<file path="src/rtl/pipelined_add_sub_pkg.sv">
// Shared definitions for the pipelined ALU adder/subtractor:
// operation encodings, ALU status-register flag positions and the
// full-adder cell that every segment carry chain is built from.
package pipelined_add_sub_pkg;

  typedef enum logic [1:0] {
    OP_ADD = 2'b00,  // a + b
    OP_SUB = 2'b01,  // a - b
    OP_ADC = 2'b10,  // a + b + cin
    OP_SBC = 2'b11   // a + ~b + cin
  } op_e;

  // Bit positions of the NZCV flags inside the ALU status nibble.
  localparam int FLAG_V = 0;
  localparam int FLAG_C = 1;
  localparam int FLAG_Z = 2;
  localparam int FLAG_N = 3;

  // One full-adder cell: returns {carry_out, sum}.
  function automatic logic [1:0] fa_cell(input logic x, input logic y, input logic ci);
    return {(x & y) | (x & ci) | (y & ci), x ^ y ^ ci};
  endfunction

endpackage

</file>
<file path="src/rtl/pipelined_add_sub_stage.sv">
// One pipeline stage of the segmented adder. Resolves segment IDX of
// a + b_eff + carry_in with a chain of FA cells, then registers the
// partial sum, the segment carry-out and the operands that later
// stages still need. Everything advances only when adv_i is high; the
// data registers load only for real operations so bubbles leave the
// last result untouched.
module pipelined_add_sub_stage
  import pipelined_add_sub_pkg::*;
#(
  parameter int WIDTH     = 32,
  parameter int SEG_WIDTH = 8,
  parameter int IDX       = 0
) (
  input  logic             clk,
  input  logic             rst_n,
  input  logic             adv_i,
  input  logic             valid_i,
  input  logic             carry_i,
  input  logic [WIDTH-1:0] a_i,
  input  logic [WIDTH-1:0] b_i,
  input  logic [WIDTH-1:0] sum_i,
  output logic             valid_o,
  output logic             carry_o,
  output logic [WIDTH-1:0] a_o,
  output logic [WIDTH-1:0] b_o,
  output logic [WIDTH-1:0] sum_o
);

  localparam int LO = IDX * SEG_WIDTH;

  logic [SEG_WIDTH:0]   chain;
  logic [SEG_WIDTH-1:0] seg_sum;
  logic [WIDTH-1:0]     seg_merged;
  logic                 seg_carry;

  logic             valid_q, valid_d;
  logic             carry_q, carry_d;
  logic [WIDTH-1:0] a_q, a_d;
  logic [WIDTH-1:0] b_q, b_d;
  logic [WIDTH-1:0] sum_q, sum_d;

  // Ripple this segment through the FA cells and splice it into the skewed sum.
  always_comb begin
    chain      = '0;
    seg_sum    = '0;
    chain[0]   = carry_i;
    for (int i = 0; i < SEG_WIDTH; i++) begin
      {chain[i+1], seg_sum[i]} = fa_cell(a_i[LO+i], b_i[LO+i], chain[i]);
    end
    seg_merged                   = sum_i;
    seg_merged[LO +: SEG_WIDTH]  = seg_sum;
    seg_carry                    = chain[SEG_WIDTH];
  end

  // Next-state: valid follows the pipe on advance, data loads only for real ops.
  always_comb begin
    valid_d = valid_q;
    carry_d = carry_q;
    a_d     = a_q;
    b_d     = b_q;
    sum_d   = sum_q;
    if (adv_i) begin
      valid_d = valid_i;
      if (valid_i) begin
        carry_d = seg_carry;
        a_d     = a_i;
        b_d     = b_i;
        sum_d   = seg_merged;
      end
    end
  end

  // Stage registers with synchronous active-low reset.
  always_ff @(posedge clk) begin
    if (!rst_n) begin
      valid_q <= 1'b0;
      carry_q <= 1'b0;
      a_q     <= '0;
      b_q     <= '0;
      sum_q   <= '0;
    end else begin
      valid_q <= valid_d;
      carry_q <= carry_d;
      a_q     <= a_d;
      b_q     <= b_d;
      sum_q   <= sum_d;
    end
  end

  assign valid_o = valid_q;
  assign carry_o = carry_q;
  assign a_o     = a_q;
  assign b_o     = b_q;
  assign sum_o   = sum_q;

endmodule

</file>
<file path="src/rtl/pipelined_add_sub.sv">
// Pipelined two's-complement add/sub for the ALU datapath. The carry
// chain is cut into SEG_WIDTH-bit segments with one register stage per
// segment, so one operation is accepted per clock and its result with
// NZCV flags appears STAGES-1 edges after the accepting edge.
//
// Handshake: a transfer happens on a rising edge where valid && ready
// are both high. The producer holds valid and its data until accepted.
// The whole pipe advances together whenever the output slot is empty
// or being drained (adv), so in_ready is simply adv and result/flags
// stay frozen while out_valid is high and out_ready is low.
module pipelined_add_sub
  import pipelined_add_sub_pkg::*;
#(
  parameter int WIDTH     = 32,
  parameter int SEG_WIDTH = 8
) (
  input  logic             clk,
  input  logic             rst_n,
  input  logic             in_valid,
  output logic             in_ready,
  input  logic [1:0]       op,
  input  logic [WIDTH-1:0] a,
  input  logic [WIDTH-1:0] b,
  input  logic             cin,
  output logic             out_valid,
  input  logic             out_ready,
  output logic [WIDTH-1:0] result,
  output logic             flag_n,
  output logic             flag_z,
  output logic             flag_c,
  output logic             flag_v
);

  localparam int STAGES = WIDTH / SEG_WIDTH;
  localparam int MSB    = WIDTH - 1;

  generate
    if ((WIDTH % SEG_WIDTH) != 0 || STAGES < 1) begin : g_bad_width
      $error("pipelined_add_sub: WIDTH must be a non-zero multiple of SEG_WIDTH");
    end
  endgenerate

  logic             adv;
  logic [WIDTH-1:0] b_eff;
  logic             c0;

  logic             valid_w [STAGES+1];
  logic             carry_w [STAGES+1];
  logic [WIDTH-1:0] a_w     [STAGES+1];
  logic [WIDTH-1:0] b_w     [STAGES+1];
  logic [WIDTH-1:0] sum_w   [STAGES+1];

  logic             loaded_q, loaded_d;
  logic [3:0]       flags;

  assign adv      = !out_valid || out_ready;
  assign in_ready = adv;

  // Operand prep: invert b for subtract forms and pick the initial carry.
  always_comb begin
    b_eff = op[0] ? ~b : b;
    c0    = cin;
    case (op_e'(op))
      OP_ADD:  c0 = 1'b0;
      OP_SUB:  c0 = 1'b1;
      default: c0 = cin;
    endcase
  end

  assign valid_w[0] = in_valid;
  assign carry_w[0] = c0;
  assign a_w[0]     = a;
  assign b_w[0]     = b_eff;
  assign sum_w[0]   = '0;

  generate
    for (genvar k = 0; k < STAGES; k++) begin : g_stage
      pipelined_add_sub_stage #(
        .WIDTH     (WIDTH),
        .SEG_WIDTH (SEG_WIDTH),
        .IDX       (k)
      ) u_stage (
        .clk     (clk),
        .rst_n   (rst_n),
        .adv_i   (adv),
        .valid_i (valid_w[k]),
        .carry_i (carry_w[k]),
        .a_i     (a_w[k]),
        .b_i     (b_w[k]),
        .sum_i   (sum_w[k]),
        .valid_o (valid_w[k+1]),
        .carry_o (carry_w[k+1]),
        .a_o     (a_w[k+1]),
        .b_o     (b_w[k+1]),
        .sum_o   (sum_w[k+1])
      );
    end
  endgenerate

  // Z is suppressed until a real result has reached the output, so the
  // flags read all-zero straight out of reset.
  assign loaded_d = loaded_q | (adv & valid_w[STAGES-1]);

  // Remembers that the last stage has held at least one real result.
  always_ff @(posedge clk) begin
    if (!rst_n) begin
      loaded_q <= 1'b0;
    end else begin
      loaded_q <= loaded_d;
    end
  end

  // NZCV from the registered last stage; they move only when result does.
  always_comb begin
    flags         = '0;
    flags[FLAG_N] = sum_w[STAGES][MSB];
    flags[FLAG_Z] = loaded_q && (sum_w[STAGES] == '0);
    flags[FLAG_C] = carry_w[STAGES];
    flags[FLAG_V] = (a_w[STAGES][MSB] == b_w[STAGES][MSB]) &&
                    (sum_w[STAGES][MSB] != a_w[STAGES][MSB]);
  end

  assign out_valid = valid_w[STAGES];
  assign result    = sum_w[STAGES];
  assign flag_n    = flags[FLAG_N];
  assign flag_z    = flags[FLAG_Z];
  assign flag_c    = flags[FLAG_C];
  assign flag_v    = flags[FLAG_V];

endmodule

</file>
<file path="config.mk">
export PLATFORM = ihp-sg13g2
export DESIGN_NAME = pipelined_add_sub
export DESIGN_NICKNAME = d
export VERILOG_FILES = /design/src/rtl/pipelined_add_sub_pkg.sv /design/src/rtl/pipelined_add_sub_stage.sv /design/src/rtl/pipelined_add_sub.sv
export SDC_FILE = /design/constraint.sdc
export NUM_CORES = 1
export LEC_CHECK = 0
export BUFFER_PORTS_ARGS = -buffer_cell sg13g2_buf_4
export CORE_MARGIN = 20
export CORE_UTILIZATION = 50
export CTS_BUF_LIST = sg13g2_buf_2
export DETAILED_ROUTE_END_ITERATION = 7
export PLACE_DENSITY = 0.76
export SLEW_MARGIN = 20
export SYNTH_ARGS = -nofsm -noshare
export SYNTH_HDL_FRONTEND = slang
export SYNTH_HIERARCHICAL = 1
export SYNTH_SLANG_ARGS = --single-unit
</file>
<file path="constraint.sdc">
create_clock -name clk -period 2.15 [get_ports clk]
set_clock_uncertainty 0.05 [all_clocks]
set_input_delay 0.3225 -clock clk [delete_from_list [all_inputs] [get_ports clk]]
set_output_delay 0.3225 -clock clk [all_outputs]
set_load 0.05 [all_outputs]
</file>
<file path="ihp-sg13g2_excerpts/config.mk">
# From ihp-sg13g2/config.mk (excerpt)
# A value set with ?= is a default, which the design's own settings replace.
export DONT_USE_CELLS += \
sg13g2_lgcp_1 \
sg13g2_sighold \
sg13g2_slgcp_1 \
sg13g2_dfrbp_2
export IO_PLACER_V ?= Metal2
export IO_PLACER_H ?= Metal3
export CORE_MARGIN ?= 17.5
export PLACE_DENSITY ?= 0.65
export MIN_ROUTING_LAYER    ?= Metal2
export MAX_ROUTING_LAYER    ?= Metal5
</file>
<file path="ihp-sg13g2_excerpts/tech.lef">
# From ihp-sg13g2/lef/sg13g2_tech.lef (excerpt)
LAYER Metal2
  TYPE ROUTING ;
  DIRECTION VERTICAL ;
  PITCH 0.48 ;
  WIDTH 0.20 ;
END Metal2
LAYER Metal3
  TYPE ROUTING ;
  DIRECTION HORIZONTAL ;
  PITCH 0.42 ;
  WIDTH 0.20 ;
END Metal3
LAYER Metal4
  TYPE ROUTING ;
  DIRECTION VERTICAL ;
  PITCH 0.48 ;
  WIDTH 0.20 ;
END Metal4
LAYER Metal5
  TYPE ROUTING ;
  DIRECTION HORIZONTAL ;
  PITCH 0.42 ;
  WIDTH 0.20 ;
END Metal5
# From ihp-sg13g2/lef/sg13g2_stdcell.lef (excerpt)
SITE CoreSite
  CLASS CORE ;
  SIZE 0.48 BY 3.78 ;
END CoreSite
</file>
<file path="ihp-sg13g2_excerpts/setRC.tcl">
# From ihp-sg13g2/setRC.tcl (excerpt)
# Resistance in kohm and capacitance in pF, per um of wire. Final timing uses extracted values instead.
set_layer_rc -layer Metal2 -resistance 2.53519E-03 -capacitance 1.69121E-04
set_layer_rc -layer Metal3 -resistance 1.54329E-03 -capacitance 1.82832E-04
set_layer_rc -layer Metal4 -resistance 6.31424E-04 -capacitance 1.66454E-04
set_layer_rc -layer Metal5 -resistance 6.84051E-04 -capacitance 8.57431E-05
set_wire_rc -signal -resistance 2.07259E-03 -capacitance 1.73072E-04
set_wire_rc -clock -resistance 2.48603E-03 -capacitance 1.44812E-04
</file>
<file path="ihp-sg13g2_excerpts/cells.lib">
/* Excerpt of the cell library that the flow read, with its values unchanged. Cells: for some kinds
   of gate, the type with the most total area after synthesis (run 1). It also covers part of the
   worst setup path after synthesis (run 1). Some of that path's arcs have their delay table, with
   only the index points near the path's slews and loads. Of an arc's conditions, only those that
   set its delay on the path are kept. The other tables are samples, cut to their first index
   points. Other cells, attributes and tables are omitted. */
/* ihp-sg13g2/lib/sg13g2_stdcell_typ_1p20V_25C.lib */
library (sg13g2_stdcell_typ_1p20V_25C) {
  delay_model : table_lookup;
  capacitive_load_unit (1,pf);
  leakage_power_unit : "1pW";
  time_unit : "1ns";
  voltage_unit : "1V";
  nom_temperature : 25;
  nom_voltage : 1.2;
  operating_conditions (sg13g2_stdcell_typ_1p20V_25C) {
    process : 1;
    temperature : 25;
    voltage : 1.2;
  }
  power_lut_template (POWER_7x7ds1) {
    variable_1 : input_transition_time;
    variable_2 : total_output_net_capacitance;
  }
  lu_table_template (TIMING_DELAY_7x7ds1) {
    variable_1 : input_net_transition;
    variable_2 : total_output_net_capacitance;
  }
  power_lut_template (passive_POWER_7x1ds1) {
    variable_1 : input_transition_time;
  }
  cell (sg13g2_a21oi_1) {
    area : 9.072;
    cell_leakage_power : 114.477;
    pin (Y) {
      direction : "output";
      function : "!((A1*A2)+B1)";
      max_capacitance : 0.3;
    }
    pin (A1) {
      direction : "input";
      capacitance : 0.00301392;
      rise_capacitance : 0.00298592;
      fall_capacitance : 0.00304192;
    }
    pin (A2) {
      direction : "input";
      capacitance : 0.00304949;
      rise_capacitance : 0.00309582;
      fall_capacitance : 0.00300316;
    }
    pin (B1) {
      direction : "input";
      capacitance : 0.00287829;
      rise_capacitance : 0.0029488;
      fall_capacitance : 0.00280779;
    }
  }
  cell (sg13g2_a221oi_1) {
    area : 14.5152;
    pin (Y) {
      direction : "output";
      function : "!((A1*A2)+(B1*B2)+C1)";
      max_capacitance : 0.3;
      timing () {
        related_pin : "B1";
        timing_sense : negative_unate;
        timing_type : combinational;
        when : "(A1 * !A2 * B2 * !C1)";
        cell_rise (TIMING_DELAY_7x7ds1) {
          index_1 ("0.0186, 0.0966");
          index_2 ("0.001, 0.0234, 0.039");
          values ( \
            "0.0954356, 0.296232, 0.433787", \
            "0.122105, 0.32595, 0.464102" \
          );
        }
      }
    }
    pin (A1) {
      direction : "input";
      capacitance : 0.00296655;
      rise_capacitance : 0.00294125;
      fall_capacitance : 0.00299185;
    }
    pin (A2) {
      direction : "input";
      capacitance : 0.00300247;
      rise_capacitance : 0.00305076;
      fall_capacitance : 0.00295419;
    }
    pin (B1) {
      direction : "input";
      capacitance : 0.00292453;
      rise_capacitance : 0.00291621;
      fall_capacitance : 0.00293285;
    }
    pin (B2) {
      direction : "input";
      capacitance : 0.00302059;
      rise_capacitance : 0.00308525;
      fall_capacitance : 0.00295594;
    }
    pin (C1) {
      direction : "input";
      capacitance : 0.0028559;
      rise_capacitance : 0.00293337;
      fall_capacitance : 0.00277843;
    }
  }
  cell (sg13g2_and2_1) {
    area : 9.072;
    pin (X) {
      direction : "output";
      function : "(A*B)";
      max_capacitance : 0.3;
      timing () {
        related_pin : "A";
        timing_sense : positive_unate;
        timing_type : combinational;
        cell_fall (TIMING_DELAY_7x7ds1) {
          index_1 ("0.0186, 0.0966, 0.174");
          index_2 ("0.001, 0.0234, 0.039");
          values ( \
            "0.0563805, 0.112298, 0.147222", \
            "0.0899375, 0.147249, 0.182314", \
            "0.110853, 0.169767, 0.205039" \
          );
        }
      }
    }
    pin (A) {
      direction : "input";
      capacitance : 0.00254256;
      rise_capacitance : 0.00254437;
      fall_capacitance : 0.00254074;
    }
    pin (B) {
      direction : "input";
      capacitance : 0.00253612;
      rise_capacitance : 0.0025895;
      fall_capacitance : 0.00248274;
    }
  }
  cell (sg13g2_buf_1) {
    area : 7.2576;
    cell_leakage_power : 110.317;
    pin (X) {
      direction : "output";
      function : "A";
      max_capacitance : 0.3;
    }
    pin (A) {
      direction : "input";
      capacitance : 0.00226339;
      rise_capacitance : 0.00229273;
      fall_capacitance : 0.00223405;
    }
  }
  cell (sg13g2_buf_2) {
    area : 9.072;
    pin (X) {
      direction : "output";
      function : "A";
      max_capacitance : 0.6;
      timing () {
        related_pin : "A";
        timing_sense : positive_unate;
        timing_type : combinational;
        cell_rise (TIMING_DELAY_7x7ds1) {
          index_1 ("0.0186, 0.0966");
          index_2 ("0.001, 0.0468");
          values ( \
            "0.0560683, 0.126202", \
            "0.0935084, 0.164723" \
          );
        }
      }
    }
    pin (A) {
      direction : "input";
      capacitance : 0.00261926;
      rise_capacitance : 0.002663;
      fall_capacitance : 0.00257552;
    }
  }
  cell (sg13g2_dfrbpq_1) {
    area : 48.9888;
    cell_leakage_power : 510.516;
    pin (Q) {
      direction : "output";
      function : "IQ";
      max_capacitance : 0.3;
    }
    pin (CLK) {
      direction : "input";
      capacitance : 0.00276968;
      rise_capacitance : 0.00296935;
      fall_capacitance : 0.00253673;
      internal_power () {
        rise_power (passive_POWER_7x1ds1) {
          index_1 ("0.0186, 0.0966");
          values ( \
            "0.0110468, 0.0106605" \
          );
        }
      }
    }
    pin (D) {
      direction : "input";
      capacitance : 0.00141962;
      rise_capacitance : 0.00140953;
      fall_capacitance : 0.00142972;
    }
    pin (RESET_B) {
      direction : "input";
      capacitance : 0.00508666;
      rise_capacitance : 0.00509659;
      fall_capacitance : 0.00507838;
    }
    ff (IQ,IQN) {
      clear : "RESET_B'";
      clocked_on : "CLK";
      next_state : "D";
    }
  }
  cell (sg13g2_nand2_1) {
    area : 7.2576;
    cell_leakage_power : 81.2456;
    pin (Y) {
      direction : "output";
      function : "!(A*B)";
      max_capacitance : 0.3;
      internal_power () {
        related_pin : "B";
        rise_power (POWER_7x7ds1) {
          index_1 ("0.0186, 0.0966");
          index_2 ("0.001, 0.0234, 0.039");
          values ( \
            "0.00191815, 0.00206323, 0.00203896", \
            "0.00176814, 0.00192937, 0.00193448" \
          );
        }
      }
    }
    pin (A) {
      direction : "input";
      capacitance : 0.00288593;
      rise_capacitance : 0.00292764;
      fall_capacitance : 0.00284422;
    }
    pin (B) {
      direction : "input";
      capacitance : 0.00297812;
      rise_capacitance : 0.00309603;
      fall_capacitance : 0.0028602;
    }
  }
  cell (sg13g2_o21ai_1) {
    area : 9.072;
    pin (Y) {
      direction : "output";
      function : "!((A1+A2)*B1)";
      max_capacitance : 0.3;
      timing () {
        related_pin : "A2";
        timing_sense : negative_unate;
        timing_type : combinational;
        cell_fall (TIMING_DELAY_7x7ds1) {
          index_1 ("0.0966, 0.174");
          index_2 ("0.001, 0.0234");
          values ( \
            "0.0625656, 0.168741", \
            "0.0752713, 0.197652" \
          );
        }
      }
    }
    pin (A1) {
      direction : "input";
      capacitance : 0.00337155;
      rise_capacitance : 0.00346418;
      fall_capacitance : 0.00327892;
    }
    pin (A2) {
      direction : "input";
      capacitance : 0.0033406;
      rise_capacitance : 0.00352754;
      fall_capacitance : 0.00315366;
    }
    pin (B1) {
      direction : "input";
      capacitance : 0.00320963;
      rise_capacitance : 0.00329962;
      fall_capacitance : 0.00311964;
    }
  }
  cell (sg13g2_or3_1) {
    area : 12.7008;
    pin (X) {
      direction : "output";
      function : "(A+B+C)";
      max_capacitance : 0.3;
      timing () {
        related_pin : "A";
        timing_sense : positive_unate;
        timing_type : combinational;
        cell_fall (TIMING_DELAY_7x7ds1) {
          index_1 ("0.0186, 0.0966");
          index_2 ("0.001, 0.0234, 0.039");
          values ( \
            "0.132965, 0.207909, 0.245782", \
            "0.159973, 0.235072, 0.273302" \
          );
        }
      }
    }
    pin (A) {
      direction : "input";
      capacitance : 0.00259423;
      rise_capacitance : 0.00260481;
      fall_capacitance : 0.00258366;
    }
    pin (B) {
      direction : "input";
      capacitance : 0.00252763;
      rise_capacitance : 0.00256438;
      fall_capacitance : 0.00249088;
    }
    pin (C) {
      direction : "input";
      capacitance : 0.00240308;
      rise_capacitance : 0.00249939;
      fall_capacitance : 0.00230678;
    }
  }
  cell (sg13g2_xor2_1) {
    area : 14.5152;
    pin (X) {
      direction : "output";
      function : "(A^B)";
      max_capacitance : 0.3;
      timing () {
        related_pin : "A";
        timing_sense : positive_unate;
        timing_type : combinational;
        when : "!B";
        cell_rise (TIMING_DELAY_7x7ds1) {
          index_1 ("0.0186, 0.0966");
          index_2 ("0.001, 0.0234, 0.039");
          values ( \
            "0.0718354, 0.20564, 0.296091", \
            "0.108702, 0.241829, 0.332504" \
          );
        }
      }
    }
    pin (A) {
      direction : "input";
      capacitance : 0.00574527;
      rise_capacitance : 0.00581365;
      fall_capacitance : 0.00567688;
    }
    pin (B) {
      direction : "input";
      capacitance : 0.00513561;
      rise_capacitance : 0.00521677;
      fall_capacitance : 0.00505445;
    }
  }
}
</file>
## After elaboration in Yosys (flattened, before gate mapping)

Index checks and enable logic that the tools add are counted.

- Output and inout bits: 38
- Bits in latches: 0
- Memory bits (writable): 0
- Input bits: 71
- Memories kept: 0
- Register bits: 345
- ROM bits: 0
- Logic and storage cells: 263

- Order comparisons: 0
- Reductions and logical operators: 10
- Muxes and demuxes: 2
- Shift operators: 0
- Equal/unequal tests: 3
- Bitwise logic cells: 227
- $mul: 0
- Div/mod/pow operators: 0
- $add $sub $neg: 0

Operators with widths:

| cell | count |
|---|---|
| 1-bit bitwise AND | 97 |
| 1-bit OR | 65 |
| 1-bit bitwise XOR | 64 |
| 32-bit zero test | 1 |
| 32-bit two-way mux | 1 |
| 32-bit inverter | 1 |
| 2-bit AND reduction | 4 |
| 2-bit by 1-bit equality test with 1-bit output (second input constant) | 1 |
| 1-bit logical AND | 2 |
| 2-bit zero test | 1 |
| 1-bit case mux with 2 select lines | 1 |
| 1-bit equality test | 1 |
| 1-bit zero test | 1 |
| 1-bit logical OR | 1 |
| 1-bit != test | 1 |

## Longest topological paths before layout

Gate-level depths: netlist (run 1).

- Depth in word-level cells: 26
- Gate-level depth with buffers: 9

## By module

Netlist (run 1), hierarchy kept.

Modules (own cells, without submodules):

| module | area an instance (µm²) | instances | cells each |
|---|---|---|---|
| pipelined_add_sub_stage (g_stage[1].u_stage ...) | 8,289.9 | 2 | 503 |
| pipelined_add_sub_stage (g_stage[0].u_stage) | 8,170.2 | 1 | 497 |
| pipelined_add_sub_stage (g_stage[3].u_stage) | 8,010.5 | 1 | 484 |
| pipelined_add_sub | 845.5 | 1 | 61 |

## Worst setup path before layout (run 1)

OpenSTA, ideal clock, no wires.

- Kind: input -> register
- From: input port op[0]
- To: register g_stage[0].u_stage.sum_q[7]
- Slack: 0.438 ns
- Arrival: 1.541 ns
- Required time: 1.979 ns
- Cell stages on the path: 9
- Cells stage by stage: buf_2 buf_4 xor2_1 a21oi_2 or3_2 a221oi_1 o21ai_1 and2_1 or3_1

- Elaborated cells on any way between the ends: 41

RTL lines:

| what | RTL line | RTL |
|---|---|---|
| start: declaration | pipelined_add_sub.sv:21 | `input logic [1:0] op,` |
| 32-bit two-way mux * | pipelined_add_sub.sv:61 | `b_eff = op[0] ? ~b : b;` |
| via b_eff[0] | pipelined_add_sub.sv:44 | `logic [WIDTH-1:0] b_eff;` |
| 1-bit bitwise AND | pipelined_add_sub_pkg.sv:21 | `return {(x & y) \| (x & ci) \| (y & ci), x ^ y ^ ci};` |
| 1-bit OR | pipelined_add_sub_pkg.sv:21 |  |
| 1-bit OR * | pipelined_add_sub_pkg.sv:21 |  |
| 1-bit bitwise AND | pipelined_add_sub_pkg.sv:21 |  |
| 1-bit OR | pipelined_add_sub_pkg.sv:21 |  |
| 1-bit OR * | pipelined_add_sub_pkg.sv:21 |  |
| [8 not listed] | -- |  |
| 1-bit OR * | pipelined_add_sub_pkg.sv:21 |  |
| 1-bit bitwise AND | pipelined_add_sub_pkg.sv:21 |  |
| 1-bit OR | pipelined_add_sub_pkg.sv:21 |  |
| 1-bit OR * | pipelined_add_sub_pkg.sv:21 |  |
| 1-bit bitwise AND | pipelined_add_sub_pkg.sv:21 |  |
| 1-bit OR | pipelined_add_sub_pkg.sv:21 |  |
| 1-bit OR * | pipelined_add_sub_pkg.sv:21 |  |
| 1-bit bitwise XOR * | pipelined_add_sub_pkg.sv:21 |  |
| end signal: assignment | pipelined_add_sub_stage.sv:86 | `sum_q <= sum_d;` |
| end: declaration | pipelined_add_sub_stage.sv:40 | `logic [WIDTH-1:0] sum_q, sum_d;` |

The timed path passes the listed nets; every way through them passes the cells marked *.
A chain may end at the register's enable or synchronous reset.

## Final worst setup path (run 1)

- From: register g_stage[3].u_stage.sum_q[27]
- To: output port flag_z

- Word-level cells in the longest chain between the ends: 2

Ends and longest elaborated chain:

| what | RTL line | RTL |
|---|---|---|
| start: declaration | pipelined_add_sub_stage.sv:40 |  |
| start signal: assignment | pipelined_add_sub_stage.sv:86 |  |
| 32-bit zero test | pipelined_add_sub.sv:117 | `flags[FLAG_Z] = loaded_q && (sum_w[STAGES] == '0);` |
| 1-bit logical AND | pipelined_add_sub.sv:117 |  |
| end: declaration | pipelined_add_sub.sv:29 | `output logic flag_z,` |

No other way between the ends.

## The excerpt's cells in the synthesized netlist (run 1)

Instances and area:

| library cell | count | area (µm²) |
|---|---|---|
| dfrbpq_1 | 393 | 19,252.6 |
| nand2_1 | 761 | 5,523.0 |
| a21oi_1 | 394 | 3,574.4 |
| buf_1 | 104 | 754.8 |
| xor2_1 | 44 | 638.7 |
| o21ai_1 | 46 | 417.3 |
| buf_2 | 30 | 272.2 |
| a221oi_1 | 14 | 203.2 |
| and2_1 | 19 | 172.4 |
| or3_1 | 4 | 50.8 |
| other types (29) | 239 | 2,746.6 |
| total | 2,048 | 33,605.9 |

## Worst setup path after synthesis (run 1), arc by arc

OpenSTA, ideal clock, no wires.

- Kind: input -> register
- Input arrival: 0.3225 ns

Arcs:

| library cell | timing arc | edges | input transition (ns) | load capacitance (pF) | cell delay (ns) | output arrival (ns) |
|---|---|---|---|---|---|---|
| buf_2 | A->X | rise->rise | 0.0000 | 0.0260 | 0.0853 | 0.4078 |
| buf_4 | A->X | rise->rise | 0.0632 | 0.0581 | 0.1418 | 0.5496 |
| xor2_1 | A->X | rise->rise | 0.0743 | 0.0239 | 0.2345 | 0.7841 |
| a21oi_2 | A2->Y | rise->fall | 0.2236 | 0.0082 | 0.1151 | 0.8992 |
| or3_2 | B->X | fall->fall | 0.0674 | 0.0058 | 0.1898 | 1.0889 |
| a221oi_1 | B1->Y | fall->rise | 0.0454 | 0.0035 | 0.1274 | 1.2163 |
| o21ai_1 | A2->Y | rise->fall | 0.1138 | 0.0089 | 0.1041 | 1.3204 |
| and2_1 | A->X | fall->fall | 0.0755 | 0.0026 | 0.0849 | 1.4052 |
| or3_1 | A->X | fall->fall | 0.0212 | 0.0014 | 0.1353 | 1.5405 |

- Arrival: 1.5405 ns
- Required time: 1.9788 ns
- Slack: 0.4383 ns

==> results of run 1 <==
==> registers in the layout, indices dropped and copies added (netlist names) <==
| register | cells |
|---|---|
| g_stage.u_stage/a_o | 49 |
| loaded_q | 1 |
| g_stage.u_stage/sum_o | 80 |
| g_stage.u_stage/valid_o | 4 |
| g_stage.u_stage/b_o | 49 |
| g_stage.u_stage/carry_o | 4 |
==> cell usage in the layout (no fill, tap or decap), drive strengths merged, types with 8 or more instances in the layout <==
cell type	n
a21o	15
a21oi	190
a221oi	14
a22oi	10
and2	19
buf	262
dfrbpq	187
dlygate4sd3	38
inv	16
nand2	350
nand2b	11
nand3	24
nand4	10
nor2	34
nor3	17
nor4	12
o21ai	46
or2	15
or3	8
tiehi	187
xnor2	39
xor2	44
==> through the flow <==
step | instances | area, sq um
2_1_floorplan | 1368 | 19700
6_report | 1568 | 22100
5_1_grt | 1568 | 22100
4_1_cts | 1555 | 21900
3_5_place_dp | 1476 | 21100
3_3_place_gp | 1474 | 21000
==> worst max-delay path, cell delays in order (launching register included) <==
cell and delay [ns]:
dfrbpq_1 0.24, nor4_2 0.21, nand4_1 0.20, nor4_2 0.15, buf_4 0.16
==> layer usage <==
| layer | wire length, um | GRT usage, % | vias up |
|---|---|---|---|
| Metal5 | 18 | 0 | - |
| Metal1 | - | - | 4651 |
| Metal3 | 15700 | 14.1 | 133 |
| Metal2 | 16900 | 19.1 | 3750 |
| Metal4 | 598 | 0 | 2 |
==> cell type report <==
cell class | count | area (sq um)
clock inverter | 5 | 27.2
tie | 187 | 1360
inverter | 11 | 59.9
fill | 1934 | 14100
timing repair buffer | 251 | 2980
multi-input combinational | 878 | 8120
sequential | 187 | 9160
clock buffer | 49 | 445
==> power by group through the flow <==
stage / Clock, mW / Sequential, mW / Combinational, mW
after global placement: 0 / 4.95 / 0.523
after global routing: 1.41 / 4.86 / 0.660
after CTS: 1.27 / 4.86 / 0.567
final: 1.25 / 4.86 / 0.590
after detailed placement: 0 / 4.96 / 0.536
after floorplan: 0 / 4.94 / 0.387
==> path summary, 6_finish.rpt <==
kind,startpoint,end,cells past startpoint
hold reg to reg,g_stage[1].u_stage/a_o[25],g_stage[2].u_stage/a_o[25],2
hold / removal,b[11],g_stage[0].u_stage/b_o[11],4
setup / recovery,g_stage[3].u_stage/sum_o[27],flag_z,4
setup reg to reg,g_stage[3].u_stage/valid_o,g_stage[2].u_stage/sum_o[1],8
==> repair_timing <==
action,in CTS,in global routing
hold endpoints to repair,25,13
setup endpoints to repair,0,0
hold buffers,25,13
setup buffers,0,0
==> results by group, run 1 <==
Pwr
  • Sw frac: 17.4%
  • Max VDD drop: 0.00535 V
  • Combinational Power Share: 8.8%
  • Sw power: 1.17 mW
  • Clock power share: 18.6%
  • P per Cell Area: 302 nW/um^2
  • Tot Pwr: 6.70 mW
  • Share of power burned in registers: 72.6%
  • Power Internal: 5.53 mW
  • Leakage power: 982 nW

Routing
  • TritonRoute pass-1 iters: 5
  • # DRC: 0
  • Antenna Nets Post-Route: 0
  • DRT iter0 DRCs: 409
  • Via-to-Cell Ratio: 5.44
  • DR WL/cell: 21.2 um
  • Vias: 8536
  • Final WL: 33200 um

Place
  • HPWL after DPL: 25600 um
  • Pre-CTS setup slack: 0.323 ns
  • PortBufs: 108
  • GP Congestion: 0.532

CTS
  • Post-cts sizing count: 0
  • H-tree lvl count: 5
  • Root Driver: buf_2
  • Cts bufs inserted: 49
  • Worst-path clk slew: 0.06 ns
  • CTS Buffer Depth: 3
  • CTS tree: built
  • Worst skew pair latency: 0.46 ns
  • Clock sink total: 187

Timing
  • Tmin final: 1.77 ns
  • Final Max Tran Viols: 0
  • Setup ws final: 0.378 ns
  • Fin crit share: 82.4%
  • Final Hold Viols: 0
  • Final Setup Violations: 0
  • Fin Hold WS: 0.0525 ns
  • Slew at the pin closest to its max-slew limit: 0.297 ns
  • Setup tns final: 0 ns
  • Max-fanout violation count: 1
  • Worst relative slew slack: 88.1%
  • RSZ-0062 raised after global routing: no
  • Achievable Freq: 0.564 GHz

Layout
  • N_diodes: 0
  • Total Nets Final: 1636
  • Layout cell share with drive strength beyond 1: 11.9%
  • Area growth syn-to-layout: 20.6%
  • Fin util: 61.2%

Synth
  • Cells after Synth: 1186
  • Syn_area_per_cell: 15.5 sq um
  • YS warnings: 7
  • Post-synthesis cell area: 18400 sq um

Worst setup path
  • Data arrival, critical path: 1.40 ns
  • FF-to-FF setup slack: 0.61 ns
  • Crit-path max FO: 3
  • CP required: 1.78 ns
  • Critical setup path kind: reg -> out
  • Critical Path Sink Type: output pin
  • Worst setup SP type: flip-flop

Die
  • Die area: 53700 sq um
  • Tap cells: 0
  • Initial cell density of the core: 50.8%
  • Core ar.: 36200 sq um
  • Die W: 232 um
  • Die Span Y: 232 um
  • FP Rows: 50
  • Io pins: 109

Global routing
  • Initial antenna violation count: 0
  • Total GRT Usage: 8.16%
  • Remaining global-route overflow: 0
  • First-pass GRT wire length: 53500 um
  • Vias in the first global route: 9008
  • Largest net degree at the start of global routing: 17

Run status
  • Status: complete, but fails checks
  • Failing checks: max-fanout violations

Job
  • Maxcap violations: 0

Worst hold path
  • Hold crit path type: in -> reg
Power figures use the tool's default switching activity.
==> inputs of run 2 (changes only) <==
ABC_AREA = 1   (was not set)
PLACE_DENSITY = 0.78   (was 0.76)
clock period = 1.5 ns   (was 2.15 ns; I/O delays follow)
==> run 2 against run 1 <==
Compared with the run above: the flow finishes with violations (max-fanout violations, negative setup slack); total power increased by 50%; cell area is 1.6% higher; clock power is 41% higher.
==> results by group, run 2 <==
Layout
  • Most frequent cells in the layout: inv_1 (201), tiehi (187), a21oi_1 (179)
  • N_diodes: 0
  • Commonest non-fill, non-tap cell in the layout: inv_1
  • Total Nets Final: 1719
  • Layout cell share with drive strength beyond 1: 17.6%
  • Sequential cell area: 9220 sq um
  • Final instance area: 22500 sq um
  • Area of the multi-input gates: 6280 sq um
  • Area growth syn-to-layout: 29.5%
  • Fill cell total of the finished layout: 1692
  • Max reg flops: 80

Timing
  • Achievable Freq: 0.633 GHz
  • Final Setup Violations: 5
  • Final Hold Viols: 0
  • Final Max Tran Viols: 0
  • Tmin final: 1.58 ns
  • Max-fanout violation count: 1
  • Setup ws final: -0.0806 ns
  • Worst relative slew slack: 90.2%
  • Slew at the pin closest to its max-slew limit: 0.246 ns
  • RSZ-0062 raised after global routing: yes
  • Fin crit share: 105%

Worst setup path
  • Critical setup path kind: reg -> reg
  • Worst setup SP type: flip-flop
  • FF-to-FF path depth: 15
  • CP startpoint: g_stage[2].u_stage/carry_o
  • FF-to-FF setup slack: -0.08 ns
  • CP required: 1.77 ns
  • Crit-path max FO: 4
  • Data arrival, critical path: 1.85 ns
  • FF-to-FF Start: g_stage[2].u_stage/carry_o
  • Worst Setup EP: g_stage[3].u_stage/sum_o[31]
  • Worst flop-to-flop path endpoint: g_stage[3].u_stage/sum_o[31]
  • Critical Path Sink Type: flip-flop

Pwr
  • Share of power burned in registers: 71.1%
  • P per Cell Area: 448 nW/um^2
  • Sw frac: 18.4%
  • Clock power share: 17.5%
  • Tot Pwr: 10.1 mW
  • Leakage power: 833 nW
  • Combinational Power Share: 11.4%
  • Max VDD drop: 0.00692 V
  • Sw power: 1.85 mW
  • Power Internal: 8.23 mW

Run status
  • Status: complete, but fails checks
  • Failing checks: max-fanout violations, negative setup slack

CTS
  • Clock sink total: 187
  • Worst skew pair latency: 0.45 ns
  • Worst-path clk slew: 0.07 ns
  • H-tree lvl count: 5
  • Root Driver: buf_2
  • CTS Buffer Depth: 3
  • Cts bufs inserted: 49
  • CTS tree: built

Die
  • Die W: 226 um
  • FP Rows: 48
  • Initial cell density of the core: 51.5%
  • Tap cells: 0
  • Core ar.: 33700 sq um
  • Die area: 51200 sq um
  • Io pins: 109
  • Die Span Y: 226 um

Routing
  • Antenna Nets Post-Route: 0
  • Via-to-Cell Ratio: 5.07
  • DRT iter0 DRCs: 347
  • Vias: 8369
  • DR WL/cell: 19.4 um
  • # DRC: 0
  • TritonRoute pass-1 iters: 5
  • Final WL: 32000 um

Place
  • HPWL after DPL: 23900 um
  • Post-Place Cell Area: 20500 sq um
  • PortBufs: 108
  • GP Congestion: 0.546
  • Pre-CTS setup slack: -0.190 ns

Job
  • Maxcap violations: 0

Synth
  • Post-synthesis cell area: 17400 sq um
  • Cells after Synth: 1160
  • YS warnings: 7
  • Syn_area_per_cell: 15.0 sq um

Global routing
  • Vias in the first global route: 8530
  • Largest net degree at the start of global routing: 17
  • Initial antenna violation count: 0
  • Total GRT Usage: 8.17%
  • Remaining global-route overflow: 0
  • First-pass GRT wire length: 50600 um

Worst hold path
  • Hold crit path type: in -> reg
## run 2: changes by cell type in the layout (fill, tap and decap cells not counted), moves of 18 or more
cell	delta
nand2_1	-257
inv_1	+185
o21ai_1	+122
buf_1	+67
nand2_2	+36
dfrbpq_1	-32
dfrbpq_2	+32
xnor2_1	-27
and2_1	-19
nor2_2	+18
## run 2: worst min-delay path by stage
stage                          startpoint                         end  slack [ns]  depth (start not counted)
5_1_grt                             b[11]  g_stage[0].u_stage/b_o[11]        0.01                          4
6_report                            b[11]  g_stage[0].u_stage/b_o[11]        0.04                          4
4_1_cts                             b[13]  g_stage[0].u_stage/b_o[13]     0.00009                          4
3_5_place_dp   g_stage[0].u_stage/b_o[30]  g_stage[0].u_stage/b_o[30]        0.23                          2
3_3_place_gp   g_stage[0].u_stage/b_o[30]  g_stage[0].u_stage/b_o[30]        0.23                          2
2_1_floorplan                    loaded_q                    loaded_q        0.21                          2
## run 2: timing repair
item                                   in CTS  in global routing
setup endpoints to repair                   3                 12
gates resized for setup                     6                 62
setup buffers                              32                 46
hold buffers                               45                  4
pin swaps                                   3                 21
endpoints found under the hold margin      51                  4
## run 2: critical path, cell delays in order, from the launching register on
cell,delay [ns]
dfrbpq_2,0.21
nand2b_2,0.10
nand3_1,0.15
nand2_2,0.08
nand3_1,0.11
nand3_1,0.09
nand3_1,0.11
nand3_1,0.08
nand3_1,0.12
nand2_1,0.07
nand2_2,0.07
nand2_2,0.04
nand2_2,0.05
nand2_2,0.03
nor2b_1,0.03
nor2b_1,0.06
## run 2: power by group through the flow
stage / Clock (mW) / Combinational (mW) / Sequential, mW
finish: 1.76 / 1.15 / 7.17
global route: 2.02 / 1.28 / 7.17
global placement: 0 / 0.972 / 7.27
detailed placement: 0 / 1.00 / 7.28
CTS: 1.80 / 1.09 / 7.16
floorplan: 0 / 0.644 / 7.28
## run 2: layout make-up
class | count | area share (%)
repair buffers | 355 | 18.1
clock buffers | 49 | 1.98
clock inverters | 5 | 0.121
flip-flops and latches | 187 | 41.0
multi-input cells | 669 | 27.9
tie cells | 187 | 6.03
inverters | 199 | 4.84
## run 2: metrics by stage
| step | utilization [%] | setup TNS (ns) | instances | hold WS [ns] |
|---|---|---|---|---|
| after floorplan | - | -0.131 | 1342 | 0.212 |
| after global placement | 60.9 | -0.143 | 1482 | 0.229 |
| after detailed placement | 61.0 | -0.374 | 1483 | 0.230 |
| after CTS | 65.3 | -0.00963 | 1614 | 0.0000868 |
| after global routing | 66.7 | -1.47 | 1651 | 0.0108 |
| final | 66.7 | -0.202 | 1651 | 0.0433 |
## run 2: per-layer routing
layer | wire [um] | part of all wire [%] | vias up | GRT usage [%]
Metal1 | - | - | 4598 | -
Metal2 | 16700 | 52 | 3643 | 19.7
Metal3 | 14500 | 45 | 128 | 13.4
Metal4 | 818 | 2.6 | 0 | 0.188
Metal5 | 0 | 0 | - | 0
==> inputs of run 3 (changes only) <==
CORE_ASPECT_RATIO = 0.9   (was not set)
REMOVE_ABC_BUFFERS = 1   (was not set)
==> run 3 against run 2 <==
Compared with the run above: largest cell class unchanged; global-route usage shrank 0.33 points; non-clock buffer count shrank 29; register-to-register slack gained 0.07 ns; sequential power is essentially flat; clock power is essentially flat; worst hold slack lost 0.0092 ns; the flow still finishes with violations (max-fanout violations, negative setup slack); via count shrank 3.1%; sequential cell count is the same; critical path depth shrank 1; utilization shrank 1.5 points; cell area shrank 1.2%; cell count shrank 1.8%.
==> results by group, run 3 (synthesis gave the netlist of run 2 again) <==
Run status
  • Status: complete, but fails checks
  • Failing checks: max-fanout violations, negative setup slack

Worst setup path
  • Crit-path max FO: 3
  • Data arrival, critical path: 1.76 ns
  • CP required: 1.76 ns
  • Critical setup path kind: reg -> reg
  • Critical Path Sink Type: flip-flop
  • Worst setup SP type: flip-flop

CTS
  • CTS Buffer Depth: 3
  • Worst skew pair latency: 0.45 ns
  • Root Driver: buf_2
  • Worst-path clk slew: 0.07 ns
  • Cts bufs inserted: 49
  • CTS tree: built
  • Clock sink total: 187
  • H-tree lvl count: 5

Die
  • Die W: 236 um
  • Die Span Y: 217 um
  • Initial cell density of the core: 51.0%
  • Tap cells: 0
  • Core ar.: 34100 sq um
  • Io pins: 109
  • Die area: 51300 sq um
  • FP Rows: 46

Layout
  • Max reg flops: 80
  • Commonest non-fill, non-tap cell in the layout: inv_1
  • Post-Layout Cell Count: 1622
  • Area growth syn-to-layout: 28.0%
  • N_diodes: 0
  • Layout cell share with drive strength beyond 1: 17.4%
  • Total Nets Final: 1690
  • Most frequent cells in the layout: inv_1 (201), tiehi (187), a21oi_1 (179)

Timing
  • Setup ws final: -0.00728 ns
  • Fin crit share: 100%
  • Fin Hold WS: 0.0342 ns
  • Max-fanout violation count: 1
  • RSZ-0062 raised after global routing: yes
  • Final Max Tran Viols: 0
  • Tmin final: 1.51 ns
  • Final Setup Violations: 2
  • Worst relative slew slack: 89.0%
  • Achievable Freq: 0.663 GHz
  • Setup tns final: -0.0141 ns
  • Final Hold Viols: 0
  • Slew at the pin closest to its max-slew limit: 0.276 ns

Pwr
  • Max VDD drop: 0.00885 V
  • Power Internal: 8.21 mW
  • Sw frac: 18.2%
  • Share of power burned in registers: 71.2%
  • Clock power share: 17.6%
  • Leakage power: 853 nW
  • Sw power: 1.83 mW
  • P per Cell Area: 452 nW/um^2
  • Combinational Power Share: 11.2%
  • Tot Pwr: 10.0 mW

Global routing
  • Largest net degree at the start of global routing: 17
  • Remaining global-route overflow: 0
  • Vias in the first global route: 7903
  • Total GRT Usage: 7.84%
  • Initial antenna violation count: 0
  • First-pass GRT wire length: 48700 um

Routing
  • DR WL/cell: 19.0 um
  • TritonRoute pass-1 iters: 4
  • Final WL: 30900 um
  • Vias: 8107
  • DRT iter0 DRCs: 360
  • Via-to-Cell Ratio: 5.00
  • # DRC: 0
  • Antenna Nets Post-Route: 0

Place
  • HPWL after DPL: 24300 um
  • PortBufs: 108
  • DP Cell Count: 1494
  • GP Congestion: 0.503

Job
  • Maxcap violations: 0

Worst hold path
  • Hold crit path type: in -> reg
-- run 3: changes by cell type in the layout (fill, tap and decap cells not counted), moves of 7 or more --
cell      before  now
dfrbpq_1     155  162
nand2_1       92   99
buf_2         67   76
dfrbpq_2      32   25
buf_1        163  126
nand2_2       37   30
-- run 3: cell type report --
cell class	count	area (sq um)
tie	187	1360
clock inverter	5	27.2
multi-input combinational	669	6240
sequential	187	9210
timing repair buffer	326	3860
inverter	199	1090
clock buffer	49	445
fill	1795	11800
-- run 3: metal layers --
layer	part of all wire [%]	track usage [%]	wire length, um	vias to the layer above
Metal4	2.8	0	876	0
Metal2	58	20.6	17900	3413
Metal3	39	11.6	12200	164
Metal5	0	0	0	-
Metal1	-	-	-	4530
-- run 3: repair_timing --
action	4_1_cts	5_1_grt
gates resized for setup	28	18
setup buffers	6	21
hold buffers	46	1
pin swaps	4	14
endpoints found under the hold margin	46	6
endpoints found under the setup margin	2	7
-- run 3: power by group through the flow --
stage | Sequential (mW) | Combinational, mW | Clock [mW]
4_1_cts | 7.14 | 1.11 | 1.81
5_1_grt | 7.15 | 1.26 | 2.01
3_5_place_dp | 7.27 | 1.02 | 0
3_3_place_gp | 7.26 | 0.990 | 0
6_report | 7.15 | 1.13 | 1.77
2_1_floorplan | 7.28 | 0.546 | 0
-- run 3: worst paths after layout --
path / startpoint / end / slack, ns / cells past startpoint
max: g_stage[2].u_stage/b_o[24] / g_stage[3].u_stage/carry_o / -0.007 / 14
min: a[0] / g_stage[0].u_stage/sum_o[0] / 0.03 / 5
max reg2reg: g_stage[2].u_stage/b_o[24] / g_stage[3].u_stage/carry_o / -0.007 / 14
min reg2reg: g_stage[0].u_stage/a_o[19] / g_stage[0].u_stage/a_o[19] / 0.24 / 2
-- run 3: worst max-delay path: stages, from the launching register on --
cell and delay [ns]:
dfrbpq_2 0.21, nand2_2 0.06, nand2_2 0.04, nand3_1 0.12
nand2_2 0.06, nand3_1 0.11, nand3_1 0.09, nand3_1 0.11
nand3_1 0.07, nand3_1 0.10, nand2_1 0.07, nand2_2 0.07
nand2_1 0.04, nand3_1 0.07, a21oi_1 0.08
-- run 3: stage by stage --
stage	area (sq um)	util, %	worst slack, ns
6_report	22200	65.3	-0.00728
5_1_grt	22200	65.3	-0.156
4_1_cts	22000	64.6	-0.00302
3_5_place_dp	20700	60.7	-0.285
3_3_place_gp	20700	60.7	-0.113
2_1_floorplan	17800	-	-1.65
